==> src/rtl/trap_ctrl.sv <==
// Trap/mret sequencer: flush, drain the pipeline, commit CSR strobes, then redirect fetch.
// Optional interrupt entry is enabled by defining TRAP_CTRL_INTR_EN.
module trap_ctrl #(
    parameter int unsigned DRAIN_MAX = 15
) (
    input  logic        clk,
    input  logic        reset,
    input  logic        exc_valid,
    input  logic [3:0]  exc_cause,
    input  logic [31:0] exc_pc,
    input  logic [31:0] exc_tval,
    input  logic        mret_req,
    input  logic [31:0] mtvec_rd,
    input  logic [31:0] mepc_rd,
    input  logic        mstatus_mie,
    input  logic        pipe_empty,
    input  logic        redirect_ready,
    input  logic        irq_timer,
    input  logic        irq_ext,
    output logic        stall,
    output logic        flush,
    output logic        trap_we,
    output logic        mret_we,
    output logic [31:0] mepc_out,
    output logic [3:0]  mcause_out,
    output logic [31:0] mtval_out,
    output logic        intr_out,
    output logic        redirect_valid,
    output logic [31:0] redirect_pc,
    output logic        busy
);
    typedef enum logic [1:0] {IDLE, DRAIN, COMMIT, REDIRECT} state_t;

    localparam logic       KIND_TRAP = 1'b0;
    localparam logic       KIND_MRET = 1'b1;
    localparam logic [3:0] DRAIN_LIM = 4'(DRAIN_MAX);

    state_t      state_q, state_d;
    logic [3:0]  cnt_q, cnt_d;
    logic [3:0]  cause_q, cause_d;
    logic [31:0] pc_q, pc_d;
    logic [31:0] tval_q, tval_d;
    logic [31:0] rpc_q, rpc_d;
    logic        kind_q, kind_d;
    logic        intr_q, intr_d;
    logic        take_irq;
    logic [3:0]  irq_cause;
    logic        unused_bits;

    assign unused_bits = ^mtvec_rd[1:0];

`ifdef TRAP_CTRL_INTR_EN
    // External interrupt has priority over the timer.
    assign take_irq  = mstatus_mie && (irq_ext || irq_timer);
    assign irq_cause = irq_ext ? 4'd11 : 4'd7;
    assign intr_out  = busy && intr_q;
`else
    logic unused_irq;
    assign take_irq   = 1'b0;
    assign irq_cause  = 4'd0;
    assign intr_out   = 1'b0;
    assign unused_irq = ^{irq_timer, irq_ext, mstatus_mie, intr_q};
`endif

    always_ff @(posedge clk or posedge reset) begin
        if (reset) begin
            state_q <= IDLE;
            cnt_q   <= '0;
            cause_q <= '0;
            pc_q    <= '0;
            tval_q  <= '0;
            rpc_q   <= '0;
            kind_q  <= KIND_TRAP;
            intr_q  <= 1'b0;
        end else begin
            state_q <= state_d;
            cnt_q   <= cnt_d;
            cause_q <= cause_d;
            pc_q    <= pc_d;
            tval_q  <= tval_d;
            rpc_q   <= rpc_d;
            kind_q  <= kind_d;
            intr_q  <= intr_d;
        end
    end

    always_comb begin
        state_d = state_q;
        cnt_d   = cnt_q;
        cause_d = cause_q;
        pc_d    = pc_q;
        tval_d  = tval_q;
        rpc_d   = rpc_q;
        kind_d  = kind_q;
        intr_d  = intr_q;
        flush   = 1'b0;
        trap_we = 1'b0;
        mret_we = 1'b0;
        case (state_q)
            IDLE: begin
                cnt_d = '0;
                if (exc_valid) begin
                    cause_d = exc_cause;
                    pc_d    = exc_pc;
                    tval_d  = exc_tval;
                    kind_d  = KIND_TRAP;
                    intr_d  = 1'b0;
                    flush   = !reset;
                    state_d = DRAIN;
                end else if (mret_req) begin
                    cause_d = '0;
                    pc_d    = '0;
                    tval_d  = '0;
                    kind_d  = KIND_MRET;
                    intr_d  = 1'b0;
                    flush   = !reset;
                    state_d = DRAIN;
                end else if (take_irq) begin
                    cause_d = irq_cause;
                    pc_d    = exc_pc;
                    tval_d  = '0;
                    kind_d  = KIND_TRAP;
                    intr_d  = 1'b1;
                    flush   = !reset;
                    state_d = DRAIN;
                end
            end
            DRAIN: begin
                // DRAIN lasts at most DRAIN_MAX cycles even if the pipe never empties.
                cnt_d = cnt_q + 4'd1;
                if (pipe_empty || cnt_d == DRAIN_LIM) begin
                    state_d = COMMIT;
                end
            end
            COMMIT: begin
                trap_we = (kind_q == KIND_TRAP);
                mret_we = (kind_q == KIND_MRET);
                rpc_d   = (kind_q == KIND_MRET) ? mepc_rd : {mtvec_rd[31:2], 2'b00};
                state_d = REDIRECT;
            end
            REDIRECT: begin
                if (redirect_ready) begin
                    state_d = IDLE;
                end
            end
            default: state_d = IDLE;
        endcase
    end

    assign busy           = (state_q != IDLE);
    assign stall          = busy;
    assign redirect_valid = (state_q == REDIRECT);
    assign redirect_pc    = redirect_valid ? rpc_q : 32'd0;
    assign mepc_out       = busy ? pc_q : 32'd0;
    assign mcause_out     = busy ? cause_q : 4'd0;
    assign mtval_out      = (busy && cause_q == 4'd2) ? tval_q : 32'd0;
endmodule
==> config.mk <==
export PLATFORM = asap7
export DESIGN_NAME = trap_ctrl
export DESIGN_NICKNAME = d
export VERILOG_FILES = /design/src/rtl/trap_ctrl.sv
export SDC_FILE = /design/constraint.sdc
export NUM_CORES = 1
export LEC_CHECK = 0
export BUFFER_PORTS_ARGS = -buffer_cell BUFx4_ASAP7_75t_R
export CAP_MARGIN = 40
export CORE_MARGIN = 0.75
export CORE_UTILIZATION = 55
export CORNER = TC
export DETAILED_ROUTE_END_ITERATION = 7
export PLACE_DENSITY = 0.92
export SYNTH_ARGS = -nofsm -noshare
export SYNTH_HDL_FRONTEND = slang
export SYNTH_SLANG_ARGS = --single-unit
export TNS_END_PERCENT = 50
==> constraint.sdc <==
# times in ps, capacitances in fF
create_clock -name clk -period 760 [get_ports clk]
set_clock_uncertainty 10 [all_clocks]
set_input_delay 38 -clock clk [delete_from_list [all_inputs] [get_ports clk]]
set_output_delay 38 -clock clk [all_outputs]
set_load 0.5 [all_outputs]
==> run metrics, run 1 <==
status=finished, final reports clean; CP Class=reg2out; clock-pin slew on the worst setup and hold paths=roughly 30 ps; Inst Count DP=between 900 and 1000; Die Height=approximately 14 um; Pre-antenna DRT Iters=4; Die Wd=13.81 um; largest family of logic cells by synthesized area=compound AO/OA/AOI/OAI gates; Yosys warnings=1; CTS H-Tree Depth=3; Req. time, crit path=712 ps; adder-cell share of the synthesized area=0; WL/cell=2.046 um; clk buf depth=2; row count=45; core box area=about 150 um2; Async SR Flop Fraction=1.000; Setup Buffers After CTS=0; wl on M2=608 um; global-route wire length before repair=about 3500 um; worst skew pair latency=67 ps; die footprint=190.7 um2; Hold Fails Final Rpt=0; vias in the first global route=around 7000; top area cells in the synthesized netlist=DFFASRHQNx1 49%, AO32x1 9.7%, NOR2x1 7.7%; fmax=1700 MHz; global route total overflow=0; Max Cap Violations=0; FF+latch count, synth=107; top cells by count, synth=107 x DFFASRHQNx1, 83 x INVx1, 73 x NOR2x1; Ports=248; Clock Sinks=107; Pwr Density=7832 nW/um2; Tcrit/Tclk final=0.7739; Synth cell types=27; wire length on M3=1160 um; antenna viol nets, final=0; via-per-instance ratio=6.789; Startpoint Class=flop; post-layout util=0.8256; Cells after Synth=565; Leak Pwr=94.16 nW; TritonCTS clock tree=done; non-filler instance count after layout=1097; dominant synthesized flop cell=DFFASRHQNx1; DRT iter0 DRCs=250; M4 wire len=351 um; CP max FO=109; initial cell density of the core=0.5597; area leader, netlist=DFFASRHQNx1; CP endpoint kind=output port; Worst-Margin Slew=240.9 ps; clk root buf=BUFx4; Area Overhead vs Synth=47.51%; synthesized area=83.35 um2; minimum clock period=a little under 600 ps; Detailed Route WL=roughly 2200 um; DRC Markers=0; RSZ-0062 raised after global routing=false; Nets=1143; Peak VDD IR=~0.0024 V; Port-buffer cells=241; total CTS buffers=9; syn avg cell area=0.1475 um2; CP arrival=between 500 and 600 ps; Yosys top cell area share=0.4866; antenna diode count=0; GPL Wtd Cong=0.5825; All-Layer GR Usage=0.1417; layout cell share with drive strength beyond 1=0.4856; TNS Setup=0 ps; worst rel slew slack=0.2473; post-DP HPWL=1450 um; Fillers=543; max-slew violation count=0; Compound-Gate Fraction of Synth Area=0.2377; Hold Path Class=in2reg; Vias=7448; largest net degree at the start of global routing=110; Setup Viol. Count Final=0; xor/xnor share of the synthesized area=0; post-synthesis sequential area ratio=0.4866; most frequent cell after synthesis=DFFASRHQNx1; Simple-Gate Fraction of Synth Area=0.1761
[repair_timing]
action / in CTS / in global routing
endpoints found under the hold margin: 136 / 16
hold buffers: 103 / 23
resized for setup: 0 / 0
[kinds of logic after synthesis]
kind of cell / after synthesis
compound gates: 173
buf+inv: 137
flops: 107
other cells: 2
simple gates: 146
[registers in the layout (all words and copies together) (netlist names)]
name	count
kind_q	1
pc_q	32
cnt_q	4
state_q	2
cause_q	4
rpc_q	32
tval_q	32
[through the flow]
| step | area, um2 | worst slack (ps) | hold WS, ps | total power [mW] |
|---|---|---|---|---|
| floorplan | 87.99 | 426.9 | 35.68 | 0.6939 |
| global placement | 111.0 | 261.9 | 48.29 | 0.8291 |
| detailed placement | 111.8 | 270.6 | 48.37 | 0.8465 |
| CTS | 121.1 | 199.6 | 1.748 | 0.9439 |
| global route | 123.0 | 169.6 | -0.2433 | 0.9943 |
| finish | 123.0 | 171.9 | 2.055 | 0.9630 |
[where the power goes]
group | internal, mW | switching (mW)
Clock | 0.0388 | 0.0544
Sequential | 0.280 | 0.0808
Combinational | 0.271 | 0.238
[layout by cell type, fill, tap and decap left out, types with 33 or more instances in the layout]
cell / netlist / layout
AO32x1: 69 / 69
DFFASRHQNx1: 107 / 107
NOR2x1: 73 / 73
OAI21x1: 33 / 33
INVx1: 83 / 81
BUFx4: 0 / 250
BUFx2: 50 / 127
TIEHIx1: 1 / 107
[final timing paths]
path / start / to / slack, ps / depth (start not counted)
setup / recovery: state_q[1]$_DFFE_PP0P_ / mtval_out[19] / 172 / 7
hold / removal: mtvec_rd[16] / rpc_q[16]$_DFFE_PP0P_ / 2 / 4
setup reg to reg: state_q[1]$_DFFE_PP0P_ / tval_q[5]$_DFFE_PP0P_ / 262 / 5
hold reg to reg: rpc_q[0]$_DFFE_PP0P_ / rpc_q[0]$_DFFE_PP0P_ / 48 / 1
max in group asynchronous: reset / tval_q[9]$_DFFE_PP0P_ / 569 / 5
min in group asynchronous: reset / pc_q[7]$_DFFE_PP0P_ / 4 / 3
[critical path: stages, from the launching register on]
cell and delay [ps]:
DFFASRHQNx1 58, BUFx3 54, AND2x4 102, OR5x1 59, BUFx3 55, BUFx24 51
NOR2x2 15, BUFx4 28
[layer usage]
layer,track usage,part of all wire
M6,0,0
M4,0.06189,0.16
M3,0.3015,0.52
M2,0.2826,0.27
M7,0,0
M5,0.04745,0.056
[cell type report]
| cell class | count | area, um2 | area share |
|---|---|---|---|
| timing repair buffer | 374 | 35.09 | 0.2854 |
| sequential | 107 | 40.56 | 0.3299 |
| tap | 90 | 2.624 | 0.02134 |
| clock buffer | 13 | 1.545 | 0.01257 |
| tie | 108 | 4.724 | 0.03842 |
| inverter | 83 | 3.674 | 0.02988 |
| clock inverter | 3 | 0.2333 | 0.001897 |
| multi-input combinational | 319 | 34.50 | 0.2806 |
No activity file was read; power rests on OpenSTA's default activity.
==> run 2, diff against run 1 <==
CORE_UTILIZATION = 51   (was 55)
PLACE_DENSITY = 0.86   (was 0.92)
clock period = 600 ps   (was 760 ps; I/O delays follow)
==> run metrics, run 2 (synthesis gave the netlist of run 1 again) <==
CP delay by family, top=simple AND/OR/NAND/NOR gates (was buffers and inverters); largest stage delay on the critical path=108 ps (was 102 ps); Reg2Reg Setup Slack=211 ps (was 262 ps); DRC Markers=0 (unchanged); placed inst area=111.8 um2 (unchanged); WL/cell=1.961 um (was 2.046 um); Inst Count DP=960 (was 954); CP endpoint kind=output port (unchanged); leading cell types in the layout, fill and taps excluded=250 x BUFx4, 234 x BUFx2, 107 x DFFASRHQNx1, 107 x TIEHIx1, 81 x INVx1 (was 250 x BUFx4, 127 x BUFx2, 107 x DFFASRHQNx1, 107 x TIEHIx1, 81 x INVx1); worst rel slew slack=0.2591 (was 0.2473); non-filler instance count after layout=1210 (was 1097); clk buf depth=2 (unchanged); largest net degree at the start of global routing=72 (was 110); Peak VDD IR=0.003058 V (was 0.002449 V); antenna viol nets, final=0 (unchanged); layout cell share with drive strength beyond 1=0.5358 (was 0.4856); Setup Viol. Count Final=0 (unchanged); status=finished, final reports clean (unchanged); total CTS buffers=9 (unchanged); Nets=1252 (was 1143); TritonCTS clock tree=done (unchanged); CP bufs+invs=2 (was 4); Leak Pwr=100.6 nW (was 94.16 nW); fmax=2060 MHz; Pwr Density=9518 nW/um2 (was 7832 nW/um2); CP Class=reg2out (unchanged); Clock Sinks=107 (unchanged); vias in the first global route=7380 (was 6953); Hold Fails Final Rpt=0 (unchanged); Die Height=14.28 um (was 13.81 um); die footprint=204.0 um2 (was 190.7 um2); Max Cap Violations=0 (unchanged); Detailed Route WL=2373 um (was 2245 um); max-slew violation count=0 (unchanged); global-route wire length before repair=3607 um (was 3509 um); initial cell density of the core=0.5154 (was 0.5597); row count=47 (was 45); final worst slack=114.5 ps (was 171.9 ps); CP arrival=445 ps (was 540 ps); Ports=248 (unchanged); Pre-antenna DRT Iters=4 (unchanged); antenna diode count=0 (unchanged); Port-buffer cells=241 (unchanged); largest registers=pc_q: 32 flops, rpc_q: 32 flops, tval_q: 32 flops (unchanged); design area=130.7 um2 (was 123.0 um2); Vias=7841 (was 7448); via-per-instance ratio=6.480 (was 6.789); CTS H-Tree Depth=3 (unchanged); RSZ-0062 raised after global routing=false (unchanged); clk root buf=BUFx4 (unchanged); minimum clock period=approximately 500 ps; All-Layer GR Usage=0.1342 (was 0.1417); slowest CP cell=OR5x1 (was AND2x4); TNS Setup=0 ps (unchanged); Worst-Margin Slew=237.1 ps (was 240.9 ps); Tcrit/Tclk final=0.8091; clock-pin slew on the worst setup and hold paths=30 ps (about the same); Hold Path Class=in2reg (unchanged); global route total overflow=0 (unchanged); post-DP HPWL=1360 um (was 1450 um); dpl ws=196.1 ps (was 270.6 ps); core box area=161.7 um2 (was 148.9 um2); Startpoint Class=flop (unchanged); Req. time, crit path=560 ps (was 712 ps); most common cell after layout, fill and taps aside=BUFx4 (unchanged); Die Wd=14.28 um (was 13.81 um); GPL Wtd Cong=0.5720 (was 0.5825); Area Overhead vs Synth=56.80% (was 47.51%); critical-path cell list=AND2x4 -> OR5x1 -> BUFx6f -> NOR2x2 -> BUFx4 (was BUFx3 -> AND2x4 -> OR5x1 -> BUFx3 -> BUFx24 -> NOR2x2 -> BUFx4); DRT iter0 DRCs=324 (was 250); CP max FO=49 (was 109); worst skew pair latency=68 ps (was 67 ps)
run 2: cell count changes in the layout (fill, tap and decap cells not counted), sizes merged:
cell,previous run,this run
BUF,387,495
INV,86,87
run 2: final timing paths:
check | end | startpoint | depth (start not counted)
max in group asynchronous | tval_q[18]$_DFFE_PP0P_ | reset | 6
hold reg to reg | rpc_q[1]$_DFFE_PP0P_ | rpc_q[1]$_DFFE_PP0P_ | 1
min in group asynchronous | pc_q[9]$_DFFE_PP0P_ | reset | 4
setup reg to reg | tval_q[6]$_DFFE_PP0P_ | state_q[0]$_DFFE_PP0P_ | 4
hold / removal | state_q[1]$_DFFE_PP0P_ | redirect_ready | 4
setup / recovery | mtval_out[6] | state_q[0]$_DFFE_PP0P_ | 5
run 2: timing repair:
action / CTS / global route
hold endpoints to repair: 135 / 20
hold buffers: 196 / 38
setup buffers: 0 / 0
gates resized for setup: 0 / 0
run 2: worst min-delay path: cells and delay by family:
kind                   cells  cell delay [ps]
buffers and inverters      3               44
AO/OA/AOI/OAI              1               25
run 2: power by group:
part	total, mW	switching [mW]	internal (mW)	leakage [nW]
logic	0.677	0.320	0.357	79.9
registers	0.446	0.0916	0.354	18.4
clock network	0.121	0.0721	0.0491	2.32
total	1.24	0.484	0.760	101
run 2: final cells by class:
type | count | area [um2]
clock inverters | 4 | 0.3791
clock buffers | 12 | 1.473
inverters | 83 | 3.674
well taps | 94 | 2.741
repair buffers | 483 | 42.65
flip-flops and latches | 107 | 40.56
fillers | 633 | 31.03
multi-input cells | 319 | 34.50
tie cells | 108 | 4.724
run 2: through the flow:
stage            util  hold WS (ps)  total power [mW]
2_1_floorplan       -         27.68            0.8789
3_3_place_gp   0.6892         48.23             1.057
3_5_place_dp   0.6912         48.72             1.065
4_1_cts        0.7910        -21.08             1.222
5_1_grt        0.8082         1.834             1.285
6_report       0.8082         4.546             1.244
run 2: metal layers:
layer  up-vias  routed length (um)  track usage
M5           0                 123      0.04676
M3         793                1231       0.2782
M6           0                   0            0
M1        2877                   -            -
M7           -                   0            0
M2        4011                 669       0.2795
M4         160                 349      0.05222
==> run 3, diff against run 2 <==
CORE_UTILIZATION = 46   (was 51)
PLACE_DENSITY = 0.83   (was 0.86)
clock period = 430 ps   (was 600 ps; I/O delays follow)
==> run metrics, run 3 (synthesis gave the netlist of run 1 again) <==
status=finished, final reports clean (unchanged); grt M2 use=0.2370 (was 0.2795); Comb pwr share=0.550 (was 0.544); Worst Hold Path EP=rpc_q[10]$_DFFE_PP0P_ (was state_q[1]$_DFFE_PP0P_); clock-pin slew on the worst setup and hold paths=30 ps (about the same); initial cell density of the core=0.4686 (was 0.5154); wl on M2=667 um (was 669 um); Switch Pwr=0.6586 mW (was 0.4835 mW); Clock Sinks=107 (unchanged); die footprint=223.8 um2 (was 204.0 um2); R2R Path End=state_q[0]$_DFFE_PP0P_ (was tval_q[6]$_DFFE_PP0P_); RR Startpoint=state_q[1]$_DFFE_PP0P_ (was state_q[0]$_DFFE_PP0P_); Inst Count DP=971 (was 960); Hold Path Depth=5 (was 4); Pwr Density=13030 nW/um2 (was 9518 nW/um2); Worst-Margin Slew=199.5 ps (was 237.1 ps); Pre-antenna DRT Iters=4 (unchanged); GRT Max-Usage Layer=M3 (was M2); Fillers=728 (was 633); sequential share of power=0.359 (was 0.358); RSZ-0062 raised after global routing=false (unchanged); placed inst area=112.6 um2 (was 111.8 um2); Ports=248 (unchanged); antenna viol nets, final=0 (unchanged); Req. time, crit path=399 ps (was 560 ps); critical-path cell list=AND2x4 -> OR5x1 -> BUFx3 -> NOR2x2 -> BUFx4 (was AND2x4 -> OR5x1 -> BUFx6f -> NOR2x2 -> BUFx4); Pint=1.077 mW (was 0.7603 mW); CP max FO=22 (was 49); largest registers=pc_q: 32 flops, rpc_q: 32 flops, tval_q: 32 flops (unchanged); M4 wire len=231 um (was 349 um); clk root buf=BUFx4 (unchanged); minimum clock period=416.4 ps; DRC Markers=0 (unchanged); CP delay by family, top=simple AND/OR/NAND/NOR gates (unchanged); DRT iter0 DRCs=232 (was 324); row count=49 (was 47); Hold Fails Final Rpt=0 (unchanged); Setup Viol. Count Final=0 (unchanged); layout cell share with drive strength beyond 1=0.5488 (was 0.5358); non-filler instance count after layout=1246 (was 1210); global-route wire length before repair=3446 um (was 3607 um); Leak Pwr=103.3 nW (was 100.6 nW); CP arrival=385 ps (was 445 ps); Clk pwr share=0.090 (was 0.097); WL/cell=1.778 um (was 1.961 um); worst rel slew slack=0.3765 (was 0.2591); worst skew pair latency=66 ps (was 68 ps); CP Class=reg2out (unchanged); global route total overflow=0 (unchanged); Die Height=14.96 um (was 14.28 um); hold path startpoint=mepc_rd[10] (was redirect_ready); antenna diode count=0 (unchanged); via-per-instance ratio=6.200 (was 6.480); CTS H-Tree Depth=3 (unchanged); max-slew violation count=0 (unchanged); Nets=1285 (was 1252); post_cts resized=0 (unchanged); Tcrit/Tclk final=0.9683; footprint of the multi-input gates=34.50 um2 (unchanged); Port-buffer cells=241 (unchanged); clk buf depth=2 (unchanged); TNS Setup=0 ps (unchanged); CP bufs+invs=2 (unchanged); Hold Path Class=in2reg (unchanged); fmax=between 2000 and 2500 MHz; wire length on M3=1172 um (was 1231 um); TritonCTS clock tree=done (unchanged); largest net degree at the start of global routing=108 (was 72); M3 Usage GRT=0.2479 (was 0.2782); slowest CP cell=DFFASRHQNx1 (was OR5x1); post-DP HPWL=1401 um (was 1360 um); design area=133.2 um2 (was 130.7 um2); All-Layer GR Usage=0.1176 (was 0.1342); Sw Ratio=0.3794 (was 0.3887); total power=1.736 mW (was 1.244 mW); core box area=177.9 um2 (was 161.7 um2); vias in the first global route=7329 (was 7380); Startpoint Class=flop (unchanged); Reg2Reg Setup Slack=108 ps (was 211 ps); Max Cap Violations=0 (unchanged); Area Overhead vs Synth=59.80% (was 56.80%); most common cell after layout, fill and taps aside=BUFx2 (was BUFx4); Die Wd=14.96 um (was 14.28 um); total CTS buffers=9 (unchanged); sequential cell area=40.56 um2 (unchanged); leading cell types in the layout, fill and taps excluded=263 x BUFx2, 250 x BUFx4, 107 x DFFASRHQNx1, 107 x TIEHIx1, 81 x INVx1 (was 250 x BUFx4, 234 x BUFx2, 107 x DFFASRHQNx1, 107 x TIEHIx1, 81 x INVx1); Detailed Route WL=2215 um (was 2373 um); CP endpoint kind=output port (unchanged); GPL Wtd Cong=0.5697 (was 0.5720); Reg2Reg Depth=6 (was 4); M4 usage=0.03438 (was 0.05222); Peak VDD IR=0.004237 V (was 0.003058 V); Vias=7725 (was 7841); largest stage delay on the critical path=95 ps (was 108 ps)
[run 3: changes by cell type in the layout (fill, tap and decap cells not counted), sizes merged]
| cell | change |
|---|---|
| BUF | +35 |
| INV | -3 |
[run 3: how the worst max path moves through the flow]
stage	start	endpoint	cells past startpoint
6_report	state_q[1]$_DFFE_PP0P_	mtval_out[15]	5
5_1_grt	state_q[1]$_DFFE_PP0P_	mtval_out[18]	5
4_1_cts	state_q[1]$_DFFE_PP0P_	mtval_out[14]	5
3_5_place_dp	state_q[1]$_DFFE_PP0P_	mtval_out[14]	5
3_3_place_gp	state_q[1]$_DFFE_PP0P_	mtval_out[0]	5
2_1_floorplan	reset	cause_q[0]$_DFFE_PP0P_	1
[run 3: timing repair]
action,in CTS,in global routing
hold endpoints to repair,127,38
hold buffers,199,61
setup buffers,0,0
[run 3: power groups by stage]
stage / registers, mW / logic (mW) / clock network (mW)
floorplan: 0.617 / 0.610 / 0
global placement: 0.629 / 0.857 / 0
detailed placement: 0.632 / 0.867 / 0
CTS: 0.622 / 0.940 / 0.158
global route: 0.632 / 1.00 / 0.167
finish: 0.624 / 0.955 / 0.157
[run 3: area by class of cell]
| type | count | area share |
|---|---|---|
| repair buffers | 516 | 0.3399 |
| flip-flops and latches | 107 | 0.3045 |
| clock buffers | 14 | 0.01160 |
| inverters | 83 | 0.02758 |
| clock inverters | 1 | 0.0005473 |
| tie cells | 108 | 0.03546 |
| well taps | 98 | 0.02145 |
| multi-input cells | 319 | 0.2590 |
[run 3: layer usage]
layer | part of all wire | vias to the layer above
M7 | 0 | -
M6 | 0 | 2
M5 | 0.065 | 6
M4 | 0.10 | 164
M3 | 0.53 | 573
M2 | 0.30 | 4038
M1 | - | 2942
[run 3: through the flow]
step / utilization / setup WS [ps] / hold slack [ps]
after global routing: 0.7488 / 5.144 / 0.01716
final: 0.7488 / 13.64 / 3.114
after global placement: 0.6313 / 100.3 / 44.24
after detailed placement: 0.6331 / 95.10 / 41.53
after CTS: 0.7238 / 18.33 / -28.77
after floorplan: - / 113.4 / 19.18
[run 3: worst min-delay path, delay by kind of cell]
family / cells / cell delay (ps)
compound gates: 2 / 15
buf+inv: 2 / 38
simple gates: 1 / 22
